===== src/rtl/spi_master.sv =====
// spi_master: SPI mode 0 (MSB first) serial engine fed by the UART command
// processor and driving the RFFE bridge.
//
// A request (spi_start while spi_ready) latches direction, payload and depth.
// Depth is clamped to 24 bits; a depth of 0 is ignored.
// - Write: shift out depth bits.
// - Read: shift out depth address bits, then clock RD_BITS bits in from MISO.
//   The captured value is presented on spi_data_rx with a single-cycle
//   spi_rx_valid pulse when chip select is released.
//
// Ports:
//   clk, rst          system clock, synchronous active-high reset
//   spi_start         request strobe (sampled only while spi_ready=1)
//   spi_dir           0=write, 1=read
//   spi_data_tx[23:0] payload, bit (depth-1) is sent first
//   spi_data_depth    number of bits to shift out (clamped to 24)
//   spi_ready         idle and able to accept a request
//   spi_data_rx[15:0] last captured read data, right-aligned
//   spi_rx_valid      one-cycle pulse when spi_data_rx updates
//   spi_cs_n, spi_sclk, spi_mosi, spi_miso   4-wire SPI bus
//
// Build option: SPI_CS_GUARD_EN stretches HOLD to 3*CLK_DIV cycles and GAP to
// 2*CLK_DIV cycles, giving margin for slow select logic on the bridge.
//
// state | meaning
// IDLE  | ready for a request, cs_n high
// SETUP | cs_n low, first bit on MOSI, waiting one half-period
// SHIFT | clocking out the latched bits
// READ  | clocking in RD_BITS bits from MISO (reads only)
// HOLD  | sclk low, cs_n still low
// GAP   | cs_n high before returning to IDLE
module spi_master #(
    parameter int CLK_DIV = 4,
    parameter int RD_BITS = 8
) (
    input  logic        clk,
    input  logic        rst,
    input  logic        spi_start,
    input  logic        spi_dir,
    input  logic [23:0] spi_data_tx,
    input  logic [7:0]  spi_data_depth,
    output logic        spi_ready,
    output logic [15:0] spi_data_rx,
    output logic        spi_rx_valid,
    output logic        spi_cs_n,
    output logic        spi_sclk,
    output logic        spi_mosi,
    input  logic        spi_miso
);

`ifdef SPI_CS_GUARD_EN
    localparam int HOLD_CYC = 3 * CLK_DIV;
    localparam int GAP_CYC  = 2 * CLK_DIV;
`else
    localparam int HOLD_CYC = CLK_DIV;
    localparam int GAP_CYC  = 1;
`endif

    localparam logic [9:0] HALF_LAST = 10'(CLK_DIV - 1);
    localparam logic [9:0] HOLD_LAST = 10'(HOLD_CYC - 1);
    localparam logic [9:0] GAP_LAST  = 10'(GAP_CYC - 1);
    localparam logic [4:0] RD_LAST   = 5'(RD_BITS - 1);

    typedef enum logic [2:0] {
        IDLE,
        SETUP,
        SHIFT,
        READ,
        HOLD,
        GAP
    } state_t;

    state_t      state_q, state_d;
    logic [9:0]  cnt_q, cnt_d;
    logic [4:0]  bit_q, bit_d;
    logic [4:0]  rd_q, rd_d;
    logic        dir_q, dir_d;
    logic [23:0] tx_q, tx_d;
    logic [15:0] shift_q, shift_d;
    logic [15:0] rx_q, rx_d;
    logic        valid_q, valid_d;
    logic        cs_n_q, cs_n_d;
    logic        sclk_q, sclk_d;
    logic        mosi_q, mosi_d;

    logic [4:0]  depth_c;
    logic        half_done;

    assign depth_c   = (spi_data_depth > 8'd24) ? 5'd24 : spi_data_depth[4:0];
    assign half_done = (cnt_q == HALF_LAST);

    always_comb begin
        state_d = state_q;
        cnt_d   = cnt_q;
        bit_d   = bit_q;
        rd_d    = rd_q;
        dir_d   = dir_q;
        tx_d    = tx_q;
        shift_d = shift_q;
        rx_d    = rx_q;
        valid_d = 1'b0;
        cs_n_d  = cs_n_q;
        sclk_d  = sclk_q;
        mosi_d  = mosi_q;

        case (state_q)
            IDLE: begin
                if (spi_start && (spi_data_depth != 8'd0)) begin
                    dir_d   = spi_dir;
                    tx_d    = spi_data_tx;
                    bit_d   = depth_c - 5'd1;
                    mosi_d  = spi_data_tx[depth_c - 5'd1];
                    shift_d = '0;
                    cs_n_d  = 1'b0;
                    cnt_d   = '0;
                    state_d = SETUP;
                end
            end
            SETUP: begin
                if (half_done) begin
                    cnt_d   = '0;
                    sclk_d  = 1'b1;
                    state_d = SHIFT;
                end else begin
                    cnt_d = cnt_q + 10'd1;
                end
            end
            SHIFT: begin
                if (!half_done) begin
                    cnt_d = cnt_q + 10'd1;
                end else begin
                    cnt_d = '0;
                    if (sclk_q) begin
                        // falling edge: present the next bit for the coming rise
                        sclk_d = 1'b0;
                        if (bit_q != 5'd0) begin
                            mosi_d = tx_q[bit_q - 5'd1];
                        end
                    end else if (bit_q != 5'd0) begin
                        bit_d  = bit_q - 5'd1;
                        sclk_d = 1'b1;
                    end else if (dir_q) begin
                        // first read period starts immediately; sample on this rise
                        sclk_d  = 1'b1;
                        mosi_d  = 1'b0;
                        rd_d    = RD_LAST;
                        shift_d = {shift_q[14:0], spi_miso};
                        state_d = READ;
                    end else begin
                        state_d = HOLD;
                    end
                end
            end
            READ: begin
                if (!half_done) begin
                    cnt_d = cnt_q + 10'd1;
                end else begin
                    cnt_d = '0;
                    if (sclk_q) begin
                        sclk_d = 1'b0;
                    end else if (rd_q != 5'd0) begin
                        rd_d    = rd_q - 5'd1;
                        sclk_d  = 1'b1;
                        shift_d = {shift_q[14:0], spi_miso};
                    end else begin
                        state_d = HOLD;
                    end
                end
            end
            HOLD: begin
                if (cnt_q == HOLD_LAST) begin
                    cnt_d   = '0;
                    cs_n_d  = 1'b1;
                    mosi_d  = 1'b0;
                    state_d = GAP;
                    if (dir_q) begin
                        rx_d    = shift_q;
                        valid_d = 1'b1;
                    end
                end else begin
                    cnt_d = cnt_q + 10'd1;
                end
            end
            GAP: begin
                if (cnt_q == GAP_LAST) begin
                    cnt_d   = '0;
                    state_d = IDLE;
                end else begin
                    cnt_d = cnt_q + 10'd1;
                end
            end
            default: begin
                state_d = IDLE;
                cs_n_d  = 1'b1;
                sclk_d  = 1'b0;
                mosi_d  = 1'b0;
                cnt_d   = '0;
            end
        endcase
    end

    always_ff @(posedge clk) begin
        if (rst) begin
            state_q <= IDLE;
            cnt_q   <= '0;
            bit_q   <= '0;
            rd_q    <= '0;
            dir_q   <= 1'b0;
            tx_q    <= '0;
            shift_q <= '0;
            rx_q    <= '0;
            valid_q <= 1'b0;
            cs_n_q  <= 1'b1;
            sclk_q  <= 1'b0;
            mosi_q  <= 1'b0;
        end else begin
            state_q <= state_d;
            cnt_q   <= cnt_d;
            bit_q   <= bit_d;
            rd_q    <= rd_d;
            dir_q   <= dir_d;
            tx_q    <= tx_d;
            shift_q <= shift_d;
            rx_q    <= rx_d;
            valid_q <= valid_d;
            cs_n_q  <= cs_n_d;
            sclk_q  <= sclk_d;
            mosi_q  <= mosi_d;
        end
    end

    assign spi_ready    = (state_q == IDLE);
    assign spi_data_rx  = rx_q;
    assign spi_rx_valid = valid_q;
    assign spi_cs_n     = cs_n_q;
    assign spi_sclk     = sclk_q;
    assign spi_mosi     = mosi_q;

endmodule


===== config.mk =====
export PLATFORM = asap7
export DESIGN_NAME = spi_master
export DESIGN_NICKNAME = d
export VERILOG_FILES = /design/src/rtl/spi_master.sv
export SDC_FILE = /design/constraint.sdc
export NUM_CORES = 1
export LEC_CHECK = 0
export ABC_AREA = 1
export BUFFER_PORTS_ARGS = -buffer_cell BUFx2_ASAP7_75t_R
export CAP_MARGIN = 0
export CORE_MARGIN = 0.5
export CORE_UTILIZATION = 54
export CORNER = TC
export DETAILED_ROUTE_END_ITERATION = 10
export PLACE_DENSITY = 0.79
export SYNTH_ARGS = -nofsm -noshare
export SYNTH_HDL_FRONTEND = slang
export SYNTH_SLANG_ARGS = --single-unit

===== constraint.sdc =====
# times in ps, capacitances in fF
create_clock -name clk -period 340 [get_ports clk]
set_clock_uncertainty 15 [all_clocks]
set_input_delay 17 -clock clk [delete_from_list [all_inputs] [get_ports clk]]
set_output_delay 17 -clock clk [all_outputs]
set_load 2 [all_outputs]

; Word level (Yosys, flattened, before mapping)
; Cells that the tools add are included.
; Widths: inputs -> output; s select.
[totals]
regBits = 84
word_cells = 131
[classes]
add_sub_neg = 4
magnitude_cmp = 3
eq_ne = 22
muxes = 62
bitwise_logic = 5
n_reduce_logical = 23
[ops]
columns = cell, count
row1 = $mux 16, 8
row2 = $mux 5, 12
row3 = $pmux 16 s3, 1
row4 = $mux 3, 11
row5 = $mux 10, 3
row6 = $pmux 10 s3, 1
row7 = $ne 2x2->1 const B, 12
row8 = $pmux 5 s2, 2
row9 = $mux 1, 18
row10 = $pmux 3 s6, 1
row11 = $sub 5x1->5 const B, 3
row12 = $lt 5x6->1 const B, 2
row13 = $add 10x1->10 const B, 1
row14 = $bmux 1 s5, 2
row15 = $eq 10x2->1 const B, 1
row16 = $logic_not 10->1, 1
row17 = $reduce_and 10->1, 1
row18 = $reduce_bool 5->1, 2
row19 = $ne 3x3->1 const B, 3
row20 = $reduce_and 9->1, 1
row21 = $reduce_or 3->1, 3
row22 = $gt 8x5->1 const B, 1
row23 = $pmux 1 s4, 2
row24 = $reduce_and 8->1, 1
row25 = 17 further kinds, 26

; Depth between registers and ports, before layout
; Gate-level depths: netlist (run 1).
[logic_depth]
depth_word = 7
depth_mapped = 13
ltp_nobuf = 12

; Least setup slack after synthesis (run 1)
; Ideal clock, no wire load.
[synth_path]
path_kind = register to register
start = reg cnt_q[5]
end = reg shift_q[11]
setup_ps = 20.1
arrival_time_ps = 297.9
required_time_ps = 304.9
slack_ps = 7.0
stages_incl_launch_ff = 10
n_path_buf = 1
synth_period_minus_slack_ps = 333.0
path_cell_list = DFFHQNx1 AND4x1 NAND2x1 OR3x2 AOI21x1 AND3x2 NAND2x2 BUFx6f AO21x1 NOR2x2
[synth_via]
elab_chain_cells = 3
elab_cells_between_ends = 4
[synth_lines]
columns = element, line
row1 = "start, declared", 74  ; logic [9:0] cnt_q, cnt_d;
row2 = "start signal, assigned", 218  ; cnt_q <= cnt_d;
row3 = $eq 10x2->1 *, 90  ; assign half_done = (cnt_q == HALF_LAST);
row4 = $ne 2x2->1 (no source line), n/a
row5 = $reduce_and 9->1 (no source line) *, n/a
row6 = "end signal, assigned", 223  ; shift_q <= shift_d;
row7 = "end, declared", 79  ; logic [15:0] shift_q, shift_d;
; Mark *: on every way between the ends. The rest lies on a longest branch, timed or not.
; A chain may end at the register's enable or synchronous reset.

; Worst setup path after layout (run 1)
[layout_path]
start = reg state_q[1]
end = reg tx_q[17]
[layout_via]
elab_chain_cells = 2
[layout_lines]
columns = element, line
row1 = "start, declared", 73  ; state_t state_q, state_d;
row2 = "start signal, assigned", 217  ; state_q <= state_d;
row3 = $logic_not 3->1, 106  ; case (state_q)
row4 = $reduce_and 2->1 (no source line), n/a
row5 = "end signal, assigned", 222  ; tx_q <= tx_d;
row6 = "end, declared", 78  ; logic [23:0] tx_q, tx_d;
; Every way passes these cells.

==> impl_metrics.toml, run 1 <==
[run_status]
status = "finished clean"

[setup_path]
cp.required_ps = 380
end_kind = "flop"
cp_max_fo = 41
worstPathArrival_ps = 370
crit_family = "simple AND/OR/NAND/NOR gates"
cp_cell_sequence = "BUFx3 -> AND3x1 -> INVx1 -> OR2x2 -> BUFx6f -> NAND2x1 -> OA211x2 -> BUFx2"
cp-start-kind = "flop"
r2r_setup_slack_ps = 10
cp_num_buf_inv = 4
critPathKind = "reg2reg"
cpMaxStageDelayCell = "DFFHQNx1"
crit_path_max_incr_delay_ps = 61

[pwr]
p_leak_uw = 0.0765
peakVddDrop_uv = 5500
p_total_uw = 1510
p_sw_share_pct = 39.2
p_int_uw = 919
pwr_density_cell_nw_per_um2 = 17500
combPwrFrac_pct = 50.6
switchingPower_uw = 592
power_frac_clock_pct = 19.4
sequentialPowerShare_pct = 30.0

[timing]
tightest_slew_ps = 117
fin_crit_ps = 330
max_freq_mhz = 3030
tns_ps = 0
setup_ws_ps = 10.1
rsz0062_at_grt = "no"
finalMaxSlewViolations = 0
max-slew-margin-rel_pct = 63.4
fin_crit_sh_pct = 97.0
setup-violations-final = 0
worst_hold_slack_ps = 2.74
hold_viol = 0

[routing]
drt_pass1_iterations = 4
wl_m2_microns = 535
ant_nets = 0
dr_wl_m3_microns = 695
route.m4.wl_microns = 121
num_vias = 5599
via_per_inst = 6.81
drc_errors = 0
wl_per_cell_microns = 1.69
wl_mm = 1.39
drtIter0Drc = 128

[logic_synthesis]
synth_cells = 594
synth_seq_area_share_pct = 34.4
synth.area.top_cells = "DFFHQNx1 34%, NAND2x1 8.4%, OA211x2 7.2%"
synth_ff_type = "DFFHQNx1"
ys_seq_elements = 84
synth.largest_area_cell = "DFFHQNx1"
yosys_warnings = 1
synthTopCellsByCount = "94 x INVx1, 84 x DFFHQNx1, 68 x NAND2x1"
synth_top_cell_area_share_pct = 34.4
ys_types = 30
synth_most_common_cell = "INVx1"
syn_nets = 631
synth.cell_area_sq_um = 71.2
async_flop_share_pct = 0
avgSynthCellArea_sq_um = 0.120

[grt]
grt_usage_pct = 11.5
grt_pass1_vias = 5246
overflow = 0
grt_max_degree = 42
grt_pass1_wl_mm = 2.30

[layout]
fin_area_sq_um = 86.3
nFillCells = 618
area_growth_pct = 21.3
num_antenna_cells = 0
drive_gt1_share_pct = 37.1
nets = 770

[place]
io_buffers = 57
dp.final_hpwl_microns = 960
preCtsSetupSlack_ps = 6.27
place.gp.congestion = 0.558
placed_area_sq_um = 77.7

[flow_run]
drv_cap = 0

[cts]
cts_made_buffers = 9
htreeDepth = 3
cts_tree = "done"
clkTransAtPathRegs_ps = 26
clk_path_buf_depth = 2
cts_num_sinks = 84
root_buffer = "BUFx4"
insertion_delay_ps = 66

[die]
coreArea_sq_um = 129
placementRows = 42
die_w_microns = 12.5
dieArea_sq_um = 156
ioPinCount = 58
initial_utilization_pct = 55.1
die_h_microns = 12.5

[hold_path]
hold_class = "in2reg"
-- area by class of cell --
type | count | area [sq um] | area share (%)
flip-flops and latches | 84 | 24.5 | 28.4
well taps | 84 | 2.45 | 2.84
multi-input cells | 382 | 39.7 | 46.0
inverters | 96 | 4.23 | 4.90
clock inverters | 2 | 0.219 | 0.253
clock buffers | 14 | 2.87 | 3.33
repair buffers | 160 | 12.3 | 14.3
-- placed cells by master, fill, tap and decap left out, drive strengths merged, types with 24 or more instances in the layout --
cell type	Yosys	layout
AND3	24	24
AO21	37	37
AOI21	40	40
BUF	32	174
DFFHQN	84	84
INV	96	98
NAND2	71	71
NOR2	56	56
OA211	44	44
OAI21	24	24
-- flip-flops by register name (all words and copies together), names as in the netlist --
register      count
bit_q             5
cnt_q            10
dir_q             1
rd_q              5
shift_q          16
spi_cs_n          1
spi_data_rx      16
spi_mosi          1
spi_rx_valid      1
spi_sclk          1
state_q           3
tx_q             24
-- what timing repair did --
item,in CTS,in global routing
endpoints found under the setup margin,0,12
hold buffers,67,8
hold endpoints to repair,33,8
setup buffers,0,1
resized for setup,0,2
-- through the flow --
stage | cells | util (%)
after global placement | 730 | 60.1
after CTS | 813 | 66.3
after detailed placement | 730 | 60.1
after global routing | 822 | 66.8
after floorplan | 594 | -
final | 822 | 66.8
-- worst paths after layout --
kind,from,to,cells past startpoint
max,state_q[1]$_SDFFE_PP0P_,tx_q[17]$_SDFFE_PP0P_,8
min,spi_data_tx[15],tx_q[15]$_SDFFE_PP0P_,4
max reg2reg,state_q[1]$_SDFFE_PP0P_,tx_q[17]$_SDFFE_PP0P_,8
min reg2reg,rd_q[4]$_SDFFE_PP0P_,rd_q[4]$_SDFFE_PP0P_,1
-- cell families after synthesis --
logic type	count (synthesis)	synth area share [%]
buf+inv	128	9.77
compound gates	183	28.8
flops	84	34.4
xor+xnor	4	0.901
simple gates	195	26.1
-- per-layer routing --
metal	share of wire, %	global-route usage [%]	vias up
M7	0	0	-
M1	-	-	2236
M5	2.7	3.56	0
M2	38	26.6	2980
M3	50	23.5	331
M6	0	0	0
M4	8.7	2.36	52
-- tightest hold or removal path: stages --
cell and delay [ps]:
BUFx2 15, BUFx2 19, BUFx2 18, OA211x2 30
-- power groups by stage --
stage | sequential [uW] | combinational, uW | clock [uW]
2_1_floorplan | 462 | 656 | 0
3_3_place_gp | 465 | 717 | 0
3_5_place_dp | 466 | 725 | 0
4_1_cts | 453 | 754 | 294
5_1_grt | 457 | 801 | 302
6_report | 453 | 765 | 293
Note: power is estimated with default switching activity, not from simulation.
==> run 2: changes to the inputs <==
- BUFFER_PORTS_ARGS: -buffer_cell BUFx2_ASAP7_75t_R -> default
- CORE_UTILIZATION: 54 -> 57
- DONT_BUFFER_PORTS: default -> 1
- PLACE_DENSITY: 0.79 -> 0.78
==> run 2 against run 1 <==
Against the previous run: worst hold slack lost 3.6 ps; total power shrank 3.4%; final cell count shrank 1.5%; utilization grew 2.1 points; count of clock-buffer cells in the layout shrank 3; flip-flop and latch count is the same; the run now ends with hold timing unresolved; routed wire length grew 2.7%; sequential power grew 1%; die area shrank 4.9%; global-route usage grew 0.80 points.
==> impl_metrics.toml, run 2 (synthesis results as in run 1) <==
[timing]
finalMaxSlewViolations = 0
fin_crit_ps = 336
fin_crit_sh_pct = 98.8
tightest_slew_ps = 127
worst_hold_slack_ps = -0.883
max_freq_mhz = 2980
max-slew-margin-rel_pct = 60.2
hold_viol = 1
setup-violations-final = 0

[run_status]
failed_checks = "hold timing"
status = "complete, but fails checks"

[layout]
multi_input_area_sq_um = 39.7
layout.cells.most_common = "BUFx2"
largest_reg_flops = 24
largest_register = "tx_q"
nFillCells = 595
num_antenna_cells = 0
drive_gt1_share_pct = 36.3
mostFrequentLayoutCells = "117 x BUFx2, 93 x INVx1, 84 x DFFHQNx1"
regArea_sq_um = 24.5
nets = 760
area_growth_pct = 19.2
fin_util_pct = 68.9

[pwr]
p_leak_uw = 0.0737
switchingPower_uw = 604
p_sw_share_pct = 41.4
power_frac_clock_pct = 14.9
p_int_uw = 855
peakVddDrop_uv = 9010
sequentialPowerShare_pct = 31.4
combPwrFrac_pct = 53.7
pwr_density_cell_nw_per_um2 = 17200

[die]
die_w_microns = 12.2
ioPinCount = 58
die_h_microns = 12.2
placementRows = 41
initial_utilization_pct = 57.8
coreArea_sq_um = 123
dieArea_sq_um = 148

[routing]
drtIter0Drc = 125
drc_errors = 0
wl_per_cell_microns = 1.76
wl_mm = 1.43
via_per_inst = 6.81
num_vias = 5513
drt_pass1_iterations = 4
ant_nets = 0

[place]
place.gp.congestion = 0.560
dp.final_hpwl_microns = 923
io_buffers = 0

[grt]
overflow = 0
grt_pass1_wl_mm = 2.37
grt_usage_pct = 12.3
grt_max_degree = 48
grt_pass1_vias = 5286

[cts]
cts_made_buffers = 9
htreeDepth = 3
clk_path_buf_depth = 2
cts_tree = "done"
insertion_delay_ps = 68
root_buffer = "BUFx4"
clkTransAtPathRegs_ps = 31
cts_num_sinks = 84

[hold_path]
hold_class = "in2reg"

[setup_path]
cp.required_ps = 379
end_kind = "flop"
cp_max_fo = 32
critPathKind = "reg2reg"
cp-start-kind = "flop"
worstPathArrival_ps = 375

[flow_run]
drv_cap = 0
[run 2: cell count changes in the layout (fill, tap and decap cells not counted), sizes merged]
cell,change
BUF,-13
CKINVDC,+1
INV,+2
[run 2: final cells by class]
cell class	instances	area share [%]
clock buffers	11	1.84
clock inverters	5	0.945
inverters	96	5.00
multi-input cells	382	46.8
flip-flops and latches	84	28.9
well taps	82	2.82
repair buffers	150	13.7
[run 2: power groups by stage]
stage	Clock, uW	Sequential [uW]	Combinational (uW)
2_1_floorplan	0	462	656
3_3_place_gp	0	469	702
3_5_place_dp	0	469	709
4_1_cts	220	456	763
5_1_grt	228	461	819
6_report	218	458	783
[run 2: what timing repair did]
item,CTS,global route
setup buffers,0,5
gates resized for setup,0,3
endpoints found under the hold margin,68,0
setup endpoints to repair,0,26
hold buffers,117,0
[run 2: critical path: stages (launching register included)]
cell and delay, ps:
DFFHQNx1 64, AND4x1 42, NAND2x1 17, OR3x2 38, BUFx3 25, OR3x1 33, BUFx10 30, NAND2x1 18
OA211x2 28
[run 2: per-layer routing]
| layer | global-route usage, % | wire (microns) | up-vias |
|---|---|---|---|
| M7 | 0 | 0 | - |
| M6 | 0 | 0 | 0 |
| M5 | 3.79 | 42 | 0 |
| M4 | 3.13 | 145 | 57 |
| M3 | 24.9 | 714 | 352 |
| M2 | 28.4 | 524 | 2888 |
| M1 | - | - | 2216 |
[run 2: stage by stage]
stage                     TNS [ps]  power (uW)  std cells  setup slack (ps)  instance area (sq um)
after floorplan                  0        1120        594              7.01                   71.2
after global placement           0        1170        672              13.6                   73.4
after detailed placement         0        1180        672              9.27                   73.4
after CTS                        0        1440        805              5.56                   84.3
after global routing         -12.5        1510        810             -2.55                   84.8
final                            0        1460        810              3.98                   84.8
[run 2: final timing paths]
kind,from,endpoint,slack (ps),depth (start not counted)
max,cnt_q[2]$_SDFFE_PP0P_,spi_data_rx[15]$_SDFFE_PP0P_,4,8
min,spi_data_depth[4],cnt_q[1]$_SDFFE_PP0P_,-0.9,4
max reg2reg,cnt_q[2]$_SDFFE_PP0P_,spi_data_rx[15]$_SDFFE_PP0P_,4,8
min reg2reg,rd_q[1]$_SDFFE_PP0P_,rd_q[1]$_SDFFE_PP0P_,46,1
==> run 3: changes to the inputs <==
- CORE_UTILIZATION: 57 -> 60
- TNS_END_PERCENT: default -> 10
- clock period: 340 -> 355 ps (I/O delays scaled with it)
==> run 3 against run 2 <==
Against the previous run: critical path depth grew 1; clock power shrank 22%; via count shrank 0.47%; global-route usage grew 0.068 points; the run now ends clean; routed wire length is the same; setup slack gained 6.4 ps; worst hold slack gained 4.0 ps; sequential share of layout area grew 0.73 points; total power shrank 7.5%; flip-flop and latch count is the same; non-clock buffer count shrank 19; combinational power shrank 5.6%.
==> impl_metrics.toml, run 3 (synthesis results as in run 1) <==
[run_status]
status = "finished clean"

[grt]
grt_usage_pct = 12.4
overflow = 0
grt_pass1_wl_mm = 2.24
grt_max_degree = 36
grt_pass1_vias = 5016

[setup_path]
end_kind = "flop"
cp-start-kind = "flop"
cp.required_ps = 393
critPathKind = "reg2reg"
crit_family = "simple AND/OR/NAND/NOR gates"
rr_worst_depth = 9
r2r_setup_slack_ps = 10
cp_max_fo = 20
cp_num_buf_inv = 1
rr_endpoint = "shift_q[14]$_SDFFE_PP0P_"
worstPathArrival_ps = 383
crit_path_max_incr_delay_ps = 67
cp_cell_sequence = "AND4x1 -> NAND2x1 -> OR3x2 -> AOI21x1 -> AND3x2 -> NAND2x2 -> BUFx6f -> AO21x1 -> NOR2x2"
crit_start = "cnt_q[5]$_SDFFE_PP0P_"
cpMaxStageDelayCell = "DFFHQNx1"
r2r-start = "cnt_q[5]$_SDFFE_PP0P_"

[routing]
wl_m2_microns = 524
num_vias = 5487
via_per_inst = 6.95
wl_mm = 1.43
dr_wl_m3_microns = 720
wl_per_cell_microns = 1.81
drc_errors = 0
route.m4.wl_microns = 122
ant_nets = 0
drt_pass1_iterations = 4
drtIter0Drc = 110

[timing]
hold_viol = 0
max_freq_mhz = 2900
setup-violations-final = 0
fin_crit_ps = 345
max-slew-margin-rel_pct = 60.8
fin_crit_sh_pct = 97.1
rsz0062_at_grt = "no"
finalMaxSlewViolations = 0
tightest_slew_ps = 125
tns_ps = 0

[cts]
insertion_delay_ps = 65
cts_made_buffers = 9
cts_tree = "done"
htreeDepth = 3
clkTransAtPathRegs_ps = 25
root_buffer = "BUFx4"
clk_path_buf_depth = 2
cts_num_sinks = 84

[layout]
fin_area_sq_um = 82.8
nets = 741
area_growth_pct = 16.3
multi_input_area_sq_um = 39.9
regArea_sq_um = 24.5
nFillCells = 608
largest_reg_flops = 24
mostFrequentLayoutCells = "112 x BUFx2, 94 x INVx1, 84 x DFFHQNx1"
instances_no_fill = 789
fin_util_pct = 71.0
largest_register = "tx_q"
num_antenna_cells = 0
layout.cells.most_common = "BUFx2"
drive_gt1_share_pct = 34.8

[die]
dieArea_sq_um = 141
initial_utilization_pct = 61.0
placementRows = 40
die_w_microns = 11.9
die_h_microns = 11.9
ioPinCount = 58
coreArea_sq_um = 117

[place]
dp.final_hpwl_microns = 955
placed_area_sq_um = 72.9
place.gp.congestion = 0.595
io_buffers = 0
dpl.cell_count = 662

[pwr]
pwr_density_cell_nw_per_um2 = 16300
p_leak_uw = 0.0706
peakVddDrop_uv = 9220

[hold_path]
hold_depth = 4
holdPathEnd = "tx_q[8]$_SDFFE_PP0P_"
min_from = "spi_data_tx[8]"
hold_class = "in2reg"

[flow_run]
drv_cap = 0
## run 3: cell count changes in the layout (fill, tap and decap cells not counted), moves of 2 or more
cell,previous run,this run
BUFx6f,1,6
INVx6,3,0
BUFx2,117,112
INVx3,0,3
NOR2x1,50,48
NOR2x2,6,8
BUFx3,30,14
## run 3: worst register-to-register path, stage by stage (launching register included)
cell and delay [ps]:
DFFHQNx1 67, AND4x1 44, NAND2x1 17, OR3x2 39
AOI21x1 23, AND3x2 38, NAND2x2 11, BUFx6f 27
AO21x1 40, NOR2x2 11
## run 3: where the power goes
| group | leakage, uW | switching [uW] | internal (uW) | total, uW |
|---|---|---|---|---|
| sequential | 0.0187 | 51.7 | 389 | 441 |
| clock | 0.00195 | 95.8 | 73.8 | 170 |
| combinational | 0.0499 | 411 | 328 | 739 |
## run 3: what timing repair did
action | CTS | global route
setup buffers | 0 | 0
hold buffers | 91 | 20
hold endpoints to repair | 73 | 20
gates resized for setup | 0 | 3
endpoints found under the setup margin | 0 | 2
## run 3: layout make-up
class	instances	share of cell area, %
clock buffer	13	1.73
multi-input combinational	382	48.2
timing repair buffer	131	12.3
inverter	96	5.11
tap	80	2.82
sequential	84	29.6
clock inverter	3	0.264
## run 3: worst max path at each step
stage                                to  slack, ps  depth (start not counted)
2_1_floorplan  shift_q[11]$_SDFFE_PP0P_         22                          9
3_3_place_gp   shift_q[11]$_SDFFE_PP0P_         19                          9
3_5_place_dp   shift_q[14]$_SDFFE_PP0P_         12                          9
4_1_cts        shift_q[14]$_SDFFE_PP0P_         14                          9
5_1_grt        shift_q[11]$_SDFFE_PP0P_          3                          9
6_report       shift_q[14]$_SDFFE_PP0P_         10                          9
## run 3: through the flow
| stage | hold slack, ps | power [uW] | worst slack, ps |
|---|---|---|---|
| after global routing | 0.397 | 1400 | 2.79 |
| after floorplan | 11.8 | 1070 | 22.0 |
| after global placement | 1.29 | 1120 | 18.8 |
| final | 3.11 | 1350 | 10.4 |
| after CTS | 0.000458 | 1330 | 13.5 |
| after detailed placement | 1.93 | 1130 | 12.1 |
## run 3: metal layers
layer  up-vias  GRT usage, %  share of wire [%]
M1        2178             -                  -
M2        2922          28.5                 37
M3         319          24.9                 50
M4          68          2.58                8.5
M5           0          4.48                4.2
M6           0             0                  0
M7           -             0                  0
